===== config.mk =====
export PLATFORM = asap7
export DESIGN_NAME = scope_param_bank
export DESIGN_NICKNAME = d
export VERILOG_FILES = /design/src/rtl/scope_param_pkg.sv /design/src/rtl/scope_param_chan.sv /design/src/rtl/scope_param_bank.sv
export SDC_FILE = /design/constraint.sdc
export NUM_CORES = 1
export LEC_CHECK = 0
export BUFFER_PORTS_ARGS = -buffer_cell BUFx2_ASAP7_75t_R
export CAP_MARGIN = 15
export CORE_MARGIN = 2.5
export CORE_UTILIZATION = 53
export CORNER = TC
export CTS_CLUSTER_SIZE = 25
export DETAILED_ROUTE_END_ITERATION = 12
export PLACE_DENSITY = 0.88
export SYNTH_ARGS = -nofsm -noshare
export SYNTH_HDL_FRONTEND = slang
export SYNTH_HIERARCHICAL = 1
export SYNTH_MINIMUM_KEEP_SIZE = 0
export SYNTH_SLANG_ARGS = --single-unit

===== constraint.sdc =====
# times in ps, capacitances in fF
create_clock -name clk -period 320 [get_ports clk]
set_input_delay 32 -clock clk [delete_from_list [all_inputs] [get_ports clk]]
set_output_delay 32 -clock clk [all_outputs]
set_load 10 [all_outputs]

===== src/rtl/scope_param_pkg.sv =====
// Shared types and helpers for the scope_param_bank family.
// Holds the restore FSM state enum, the MODE encodings and the
// per-channel initial value calculation used by the bank and its channels.
package scope_param_pkg;

  typedef enum logic {
    IDLE    = 1'b0,
    RESTORE = 1'b1
  } state_e;

  localparam int unsigned MODE_HOLD   = 0;
  localparam int unsigned MODE_COUNT  = 1;

  // Wide enough that INIT + ch*STRIDE never overflows before the caller truncates to WIDTH.
  localparam int unsigned INIT_CALC_W = 64;

  // Initial value of channel ch; the caller truncates the result to its WIDTH.
  function automatic logic [INIT_CALC_W-1:0] init_val(input int unsigned ch,
                                                      input int unsigned init,
                                                      input int unsigned stride);
    return INIT_CALC_W'(init) + INIT_CALC_W'(ch) * INIT_CALC_W'(stride);
  endfunction

endpackage


===== src/rtl/scope_param_chan.sv =====
// One channel of the parameter bank: a WIDTH-bit register with reload,
// load and count controls, plus a registered wrap pulse.
// Ports:
//   clk, rst_n   clock, async active-low reset (value -> INIT_VAL)
//   reload       load INIT_VAL (highest priority)
//   load         load load_data
//   load_data    write value
//   count        increment by one (lowest priority)
//   value        current channel value
//   wrap         one-cycle pulse when a count takes value from all-ones to zero
module scope_param_chan #(
  parameter int unsigned        WIDTH    = 32,
  parameter logic [WIDTH-1:0]   INIT_VAL = '0
) (
  input  logic             clk,
  input  logic             rst_n,
  input  logic             reload,
  input  logic             load,
  input  logic [WIDTH-1:0] load_data,
  input  logic             count,
  output logic [WIDTH-1:0] value,
  output logic             wrap
);

  // Value register: reload > load > count.
  always_ff @(posedge clk or negedge rst_n) begin
    if (!rst_n) begin
      value <= INIT_VAL;
      wrap  <= 1'b0;
    end else begin
      wrap <= 1'b0;
      if (reload) begin
        value <= INIT_VAL;
      end else if (load) begin
        value <= load_data;
      end else if (count) begin
        value <= value + WIDTH'(1);
        wrap  <= (value == '1);
      end
    end
  end

endmodule


===== src/rtl/scope_param_bank.sv =====
// Bank of CHANNELS runtime-writable, parameter-initialised values.
// Each channel resets to (INIT + ch*STRIDE) mod 2^WIDTH, can be overwritten
// through a valid/ready port, optionally free-runs as a counter (MODE=1),
// and is restored to its initial value by a one-channel-per-cycle walk.
// Ports:
//   clk, rst_n          clock, async active-low reset
//   wr_valid/wr_ready   write handshake; wr_ready is combinational (low on restore)
//   wr_ch, wr_data      write target channel and value
//   restore             request to reload all channels
//   en                  count enable (MODE=1 only)
//   o                   channel values, channel ch at [ch*WIDTH +: WIDTH]
//   wrap                per-channel counter wrap pulse
//   err                 pulse on an accepted write to a non-existent channel
//   busy                high while the restore walk runs
module scope_param_bank
  import scope_param_pkg::*;
#(
  parameter int unsigned WIDTH    = 32,
  parameter int unsigned CHANNELS = 4,
  parameter int unsigned INIT     = 32'd11,
  parameter int unsigned STRIDE   = 0,
  parameter int unsigned MODE     = 0,
  localparam int unsigned CW      = (CHANNELS > 1) ? $clog2(CHANNELS) : 1
) (
  input  logic                      clk,
  input  logic                      rst_n,
  input  logic                      wr_valid,
  output logic                      wr_ready,
  input  logic [CW-1:0]             wr_ch,
  input  logic [WIDTH-1:0]          wr_data,
  input  logic                      restore,
  input  logic                      en,
  output logic [CHANNELS*WIDTH-1:0] o,
  output logic [CHANNELS-1:0]       wrap,
  output logic                      err,
  output logic                      busy
);

  state_e        state_q, state_d;
  logic [CW-1:0] ridx_q, ridx_d;
  logic          wr_acc_c;
  logic          wr_hit_c;
  logic          count_c;

  // State and restore index registers.
  always_ff @(posedge clk or negedge rst_n) begin
    if (!rst_n) begin
      state_q <= IDLE;
      ridx_q  <= '0;
    end else begin
      state_q <= state_d;
      ridx_q  <= ridx_d;
    end
  end

  // Next state, restore walk and write handshake.
  always_comb begin
    state_d  = state_q;
    ridx_d   = ridx_q;
    wr_ready = 1'b0;
    case (state_q)
      IDLE: begin
        // A restore request blocks a same-cycle write so the walk starts from clean values.
        wr_ready = !restore;
        if (restore) begin
          state_d = RESTORE;
          ridx_d  = '0;
        end
      end
      RESTORE: begin
        if (ridx_q == CW'(CHANNELS - 1)) begin
          state_d = IDLE;
          ridx_d  = '0;
        end else begin
          ridx_d = ridx_q + CW'(1);
        end
      end
    endcase
  end

  assign busy     = (state_q == RESTORE);
  assign wr_acc_c = wr_valid && wr_ready;
  assign wr_hit_c = 32'(wr_ch) < CHANNELS;
  assign count_c  = (MODE == MODE_COUNT) && en && (state_q == IDLE);

  // Out-of-range write flag.
  always_ff @(posedge clk or negedge rst_n) begin
    if (!rst_n) begin
      err <= 1'b0;
    end else begin
      err <= wr_acc_c && !wr_hit_c;
    end
  end

  // One channel register per slot, each with its own parameter-derived reset value.
  for (genvar ch = 0; ch < CHANNELS; ch++) begin : g_chan
    localparam logic [WIDTH-1:0] CH_INIT = WIDTH'(init_val(ch, INIT, STRIDE));

    scope_param_chan #(
      .WIDTH    (WIDTH),
      .INIT_VAL (CH_INIT)
    ) u_chan (
      .clk       (clk),
      .rst_n     (rst_n),
      .reload    (busy && (ridx_q == CW'(ch))),
      .load      (wr_acc_c && (wr_ch == CW'(ch))),
      .load_data (wr_data),
      .count     (count_c),
      .value     (o[ch*WIDTH +: WIDTH]),
      .wrap      (wrap[ch])
    );
  end

endmodule


==> impl_metrics.toml, run 1 <==
[route]
drtIter0Drc = 581
drt_pass1_iterations = 4
postRouteAntennaNets = 0
wirelength_um = 4930
via_count = 14000
drc = 0
wl_per_cell_um = 2.91
via_per_inst = 8.26

[worst_setup_path]
crit_path_start = "g_chan[3].u_chan/value[4]"
crit_fanout = 10
worstSetupEndpointType = "flop"
regToRegStartpoint = "g_chan[3].u_chan/value[4]"
r2r_cells = 5
arrival_ps = 382
cp.required_ps = 386
criticalPathCategory = "flop to flop"
worst_setup_path_start_kind = "flop"
r2r_end = "g_chan[3].u_chan/value[29]"
r2r_slack_ps = 4

[global_route]
grtUsagem4_pct = 6.74
grt_use_total_pct = 12.4
grt_remaining_overflow = 0
top_usage_layer = "M2"
grt_start_max_net_pins = 31
first_global_vias = 12300
grt_pass1_wl_um = 7110
grt_use_m3_pct = 24.9
grt_use_m2_pct = 25.2

[final_layout]
layout_commonest_cell = "BUFx2"
insertedDiodeCount = 0
post-route-cell-area_um2 = 180
mostFrequentLayoutCells = "BUFx2 (212), INVx1 (173), DFFASRHQNx1 (135), TIEHIx1 (135), BUFx3 (111)"
fin_nets = 1598
stdcell_count = 1692
drive_gt1_share_pct = 33.9
fin_util_pct = 67.9
syn_to_final_growth_pct = 25.4
nFillCells = 1400

[power]
seq_power_share_pct = 23.6
p_int_mw = 1.44
leakagePower_nw = 153
clock_power_share_pct = 18.7
combPwrFrac_pct = 57.7
totalPowerFinal_mw = 2.81
power.switching_mw = 1.37
swShare_pct = 48.7
power_density_mw_per_mm2 = 15600
max-vdd-ir-drop_uv = 7830

[logic_synthesis]
ys_ff_latch = 135
synth_cells = 1135
yosys.area.top_type = "DFFASRHQNx1"
syn_area_um2 = 143
syn_avg_cell_area_um2 = 0.126
synth.area.top_cells = "DFFASRHQNx1 (36%), OR3x1 (6.3%), OR4x1 (6.0%)"
yosys_warnings = 36
yosysUniqueCellTypes = 32
synth_top_cell_area_share_pct = 35.7
ys_seq_area_share_pct = 35.7

[die]
start_util_pct = 54.1
rows = 60
die_h_um = 21.5
die-area_um2 = 460
io_pins = 174
dieWidth_um = 21.5
coreArea_um2 = 265

[hold_path]
min_path_type = "input pin to flop"
hp-start = "wr_data[1]"
hold_path_depth = 3
whs_endpoint = "g_chan[2].u_chan/value[1]"

[clock_tree]
clk_path_buf_depth = 2
cts.clk_slew.worst_paths_ps = 18
root_buffer = "BUFx4"
clock_latency_ps = 88
htree_levels = 4
clock-sinks = 135
cts_tree = "built"
cts_made_buffers = 17

[timing]
final.setup_skew_ps = 6.98
worst_slew_pin_slew_ps = 156
finalSetupViolCount = 0
relSlewSlack_pct = 51.2
drv_slew = 0
finalCritPeriodShare_pct = 98.6
fmax_mhz = 3170
tns_ps = 0
fin_crit_ps = 316
hold_viol = 0

[place]
io_buffers = 171
hpwl_um = 3650
dp.cells = 1612
gp_congestion = 0.627
place_area_um2 = 171

[status]
outcome = "completed"

[run]
drv_cap = 0
==> power by group through the flow <==
stage	Clock [mW]	Sequential [mW]	Combinational, mW
2_1_floorplan	0	0.678	1.17
3_3_place_gp	0	0.665	1.57
3_5_place_dp	0	0.667	1.58
4_1_cts	0.523	0.659	1.60
6_report	0.526	0.664	1.62
5_1_grt	0.539	0.670	1.67
==> cell usage after synthesis (all sizes together) <==
library cell  count
OR3             103
AO221            32
AO32             28
AOI22             8
TIELO             1
OR2              40
AND4              8
INV             177
AND5              4
AO22             16
AND3             42
NAND2            58
DFFASRHQN       135
AOI21             4
OA21             28
XNOR2            33
OR4              84
OA211            40
OR5              56
NOR3             12
NOR2             43
AO21             56
BUF              57
OAI21            37
AND2             28
TIEHI             5
==> cells by family (layout without fill, tap and decap cells) <==
logic type / after synthesis / count (layout) / share of synthesized area (%)
other: 6 / 140 / 0.183
XOR/XNOR: 33 / 33 / 3.77
AO/OA/AOI/OAI: 249 / 249 / 19.8
buffers and inverters: 234 / 536 / 8.58
flip-flops: 135 / 135 / 35.7
AND/OR/NAND/NOR: 478 / 479 / 32.0
==> metal layers <==
layer  wire, um  up-vias
M1            -     4831
M2         1300     7319
M6            8        0
M4         1020      206
M5          224        5
M3         2370     1623
M7            0        -
==> registers in the layout, summed over array words and instances (netlist names) <==
name / flops
g_chan.u_chan/value: 128
ridx_q: 2
g_chan.u_chan/wrap: 4
busy: 1
==> final cells by class <==
class	count	area [um^2]	area share, %
clock inverter	8	0.714	0.397
inverter	177	7.84	4.36
tie	140	6.12	3.40
sequential	135	51.2	28.5
clock buffer	24	4.58	2.55
tap	120	3.50	1.95
timing repair buffer	327	25.8	14.3
multi-input combinational	761	80.1	44.6
==> through the flow <==
| stage | setup slack [ps] | hold WS [ps] |
|---|---|---|
| 2_1_floorplan | -19.4 | 5.33 |
| 3_3_place_gp | 5.68 | 57.9 |
| 3_5_place_dp | 3.78 | 56.9 |
| 4_1_cts | 1.36 | 0.193 |
| 5_1_grt | -0.380 | 0.557 |
| 6_report | 4.48 | 3.36 |
==> critical path, stage by stage, from the launching register on <==
cell	delay, ps
DFFASRHQNx1	62
OR5x1	73
OR4x2	69
OR4x1	47
AO21x1	27
AOI22x1	14
==> what timing repair did <==
item | in CTS | in global routing
hold buffers | 32 | 9
resized for setup | 0 | 7
endpoints found under the setup margin | 0 | 16
setup buffers | 0 | 6
endpoints found under the hold margin | 105 | 21
==> worst max-delay path by stage <==
stage and to:
3_5_place_dp g_chan[1].u_chan/value[29], 2_1_floorplan g_chan[3].u_chan/value[16], 5_1_grt g_chan[1].u_chan/value[16], 4_1_cts g_chan[2].u_chan/value[26], 6_report g_chan[3].u_chan/value[29], 3_3_place_gp g_chan[3].u_chan/value[29]
Note: power is estimated with default switching activity, not from simulation.
==> inputs of run 2 (changes only) <==
- BUFFER_PORTS_ARGS: -buffer_cell BUFx2_ASAP7_75t_R -> -buffer_cell BUFx4_ASAP7_75t_R
==> run 2 against run 1 <==
Against the previous run:
- the flow now finishes with violations (negative setup slack)
- sequential share of layout area is 0.63 points lower
- total power is 2.1% higher
- via count hardly changed
- cell count is 0.65% lower
- critical path type unchanged
- largest power group unchanged
==> impl_metrics.toml, run 2 (same netlist as run 1, synthesis figures left out) <==
[route]
dr_wl_m4_um = 1040
wirelength_um = 4880
via_per_inst = 8.33
top_layer_used = "M7"
wl_per_cell_um = 2.90
wl_m3_um = 2340
drc = 0
drt_pass1_iterations = 4
drtIter0Drc = 488
via_count = 14000
postRouteAntennaNets = 0
drt-m2-wl_um = 1260

[power]
power.switching_mw = 1.36
seq_power_share_pct = 23.1
max-vdd-ir-drop_uv = 6600
combPwrFrac_pct = 58.9
p_int_mw = 1.51
swShare_pct = 47.4
leakagePower_nw = 166
power_density_mw_per_mm2 = 15600
clock_power_share_pct = 18.0
totalPowerFinal_mw = 2.87

[timing]
finalCritPeriodShare_pct = 100
finalSetupViolCount = 1
rsz0062_at_grt = "yes"
relSlewSlack_pct = 50.4
drv_slew = 0
setup_ws_ps = -0.871
fin_crit_ps = 321
whs_ps = 5.10
fmax_mhz = 3120
worst_slew_pin_slew_ps = 159
final.setup_skew_ps = 6.87
hold_viol = 0

[die]
die-area_um2 = 460
rows = 60
dieWidth_um = 21.5
start_util_pct = 54.1
die_h_um = 21.5
io_pins = 174
coreArea_um2 = 265

[global_route]
first_global_vias = 12200
grt_start_max_net_pins = 30
grt_remaining_overflow = 0
grt_pass1_wl_um = 7080
grt_use_total_pct = 12.3

[final_layout]
insertedDiodeCount = 0
seq_area_um2 = 51.2
largest_registers = "g_chan.u_chan/value (128), g_chan.u_chan/wrap (4), ridx_q (2)"
fin_util_pct = 69.4
nFillCells = 1412
mostFrequentLayoutCells = "INVx1 (172), BUFx4 (172), DFFASRHQNx1 (135), TIEHIx1 (135), BUFx3 (110)"
stdcell_count = 1681
multiInputGateArea_um2 = 80.1
drive_gt1_share_pct = 33.5
fin_nets = 1588
largest_register_ff_count = 128
regMostFlops = "g_chan.u_chan/value"
syn_to_final_growth_pct = 28.2

[place]
dp.cells = 1615
hpwl_um = 3660
gp_congestion = 0.649
io_buffers = 171

[clock_tree]
cts.clk_slew.worst_paths_ps = 18
clock-sinks = 135
cts_made_buffers = 17
htree_levels = 4
clock_latency_ps = 87
clk_path_buf_depth = 2
cts_tree = "built"
root_buffer = "BUFx4"

[worst_setup_path]
r2r_cells = 8
worst_setup_path_start_kind = "flop"
criticalPathCategory = "flop to flop"
crit_fanout = 9
worstSetupEndpointType = "flop"
arrival_ps = 386
cp.required_ps = 386

[hold_path]
hold_path_depth = 3
min_path_type = "input pin to flop"

[run]
drv_cap = 0

[status]
outcome = "finished with violations"
failed_checks = "negative setup slack"
-- run 2: changes by cell type in the layout (fill, tap and decap cells not counted), sizes merged --
cell	previous run	this run
BUF	351	341
AND4	9	8
-- run 2: final timing paths --
path | start | to | slack [ps]
hold / removal | wr_data[12] | g_chan[2].u_chan/value[12] | 5
min in group asynchronous | rst_n | g_chan[3].u_chan/value[3] | 6
setup / recovery | busy | g_chan[3].u_chan/value[16] | -0.9
setup reg to reg | busy | g_chan[3].u_chan/value[16] | -0.9
hold reg to reg | g_chan[1].u_chan/value[27] | g_chan[1].u_chan/value[27] | 65
max in group asynchronous | rst_n | g_chan[3].u_chan/value[4] | 211
-- run 2: critical path, cell delays in order (launching register included) --
cell	delay, ps
DFFASRHQNx1	79
INVx5	15
NOR2x2	18
AND4x2	54
OR3x1	32
AND2x4	30
OA21x2	25
OA211x2	26
AO221x1	19
-- run 2: final cells by class --
| type | count | share of cell area [%] |
|---|---|---|
| Clock inverter | 8 | 0.396 |
| Multi-Input combinational cell | 760 | 43.6 |
| Sequential cell | 135 | 27.8 |
| Timing Repair Buffer | 318 | 16.3 |
| Tap cell | 120 | 1.90 |
| Clock buffer | 23 | 2.41 |
| Tie cell | 140 | 3.33 |
| Inverter | 177 | 4.27 |
-- run 2: per-stage QoR --
step / cell area, um^2 / setup WS, ps / TNS, ps
final: 184 / -0.871 / -0.871
after global routing: 184 / -3.48 / -3.84
after CTS: 183 / 1.11 / 0
after detailed placement: 176 / 4.66 / 0
after global placement: 176 / 10.6 / 0
after floorplan: 150 / -19.4 / -508
-- run 2: power groups by stage --
| stage | Sequential (mW) | Clock [mW] | Combinational, mW |
|---|---|---|---|
| after detailed placement | 0.664 | 0 | 1.66 |
| after global placement | 0.662 | 0 | 1.64 |
| final | 0.662 | 0.517 | 1.69 |
| after global routing | 0.667 | 0.531 | 1.74 |
| after CTS | 0.657 | 0.513 | 1.67 |
| after floorplan | 0.678 | 0 | 1.17 |
-- run 2: timing repair --
item / CTS / global route
gates resized for setup: 0 / 9
hold buffers: 27 / 7
setup buffers: 0 / 1
setup endpoints to repair: 0 / 9
endpoints found under the hold margin: 104 / 12
-- run 2: metal layers --
metal  track usage [%]  up-vias
M7               0.221        -
M6                   0        2
M5                3.49       16
M4                6.44      232
M3                24.8     1662
M2                25.2     7278
M1                   -     4806
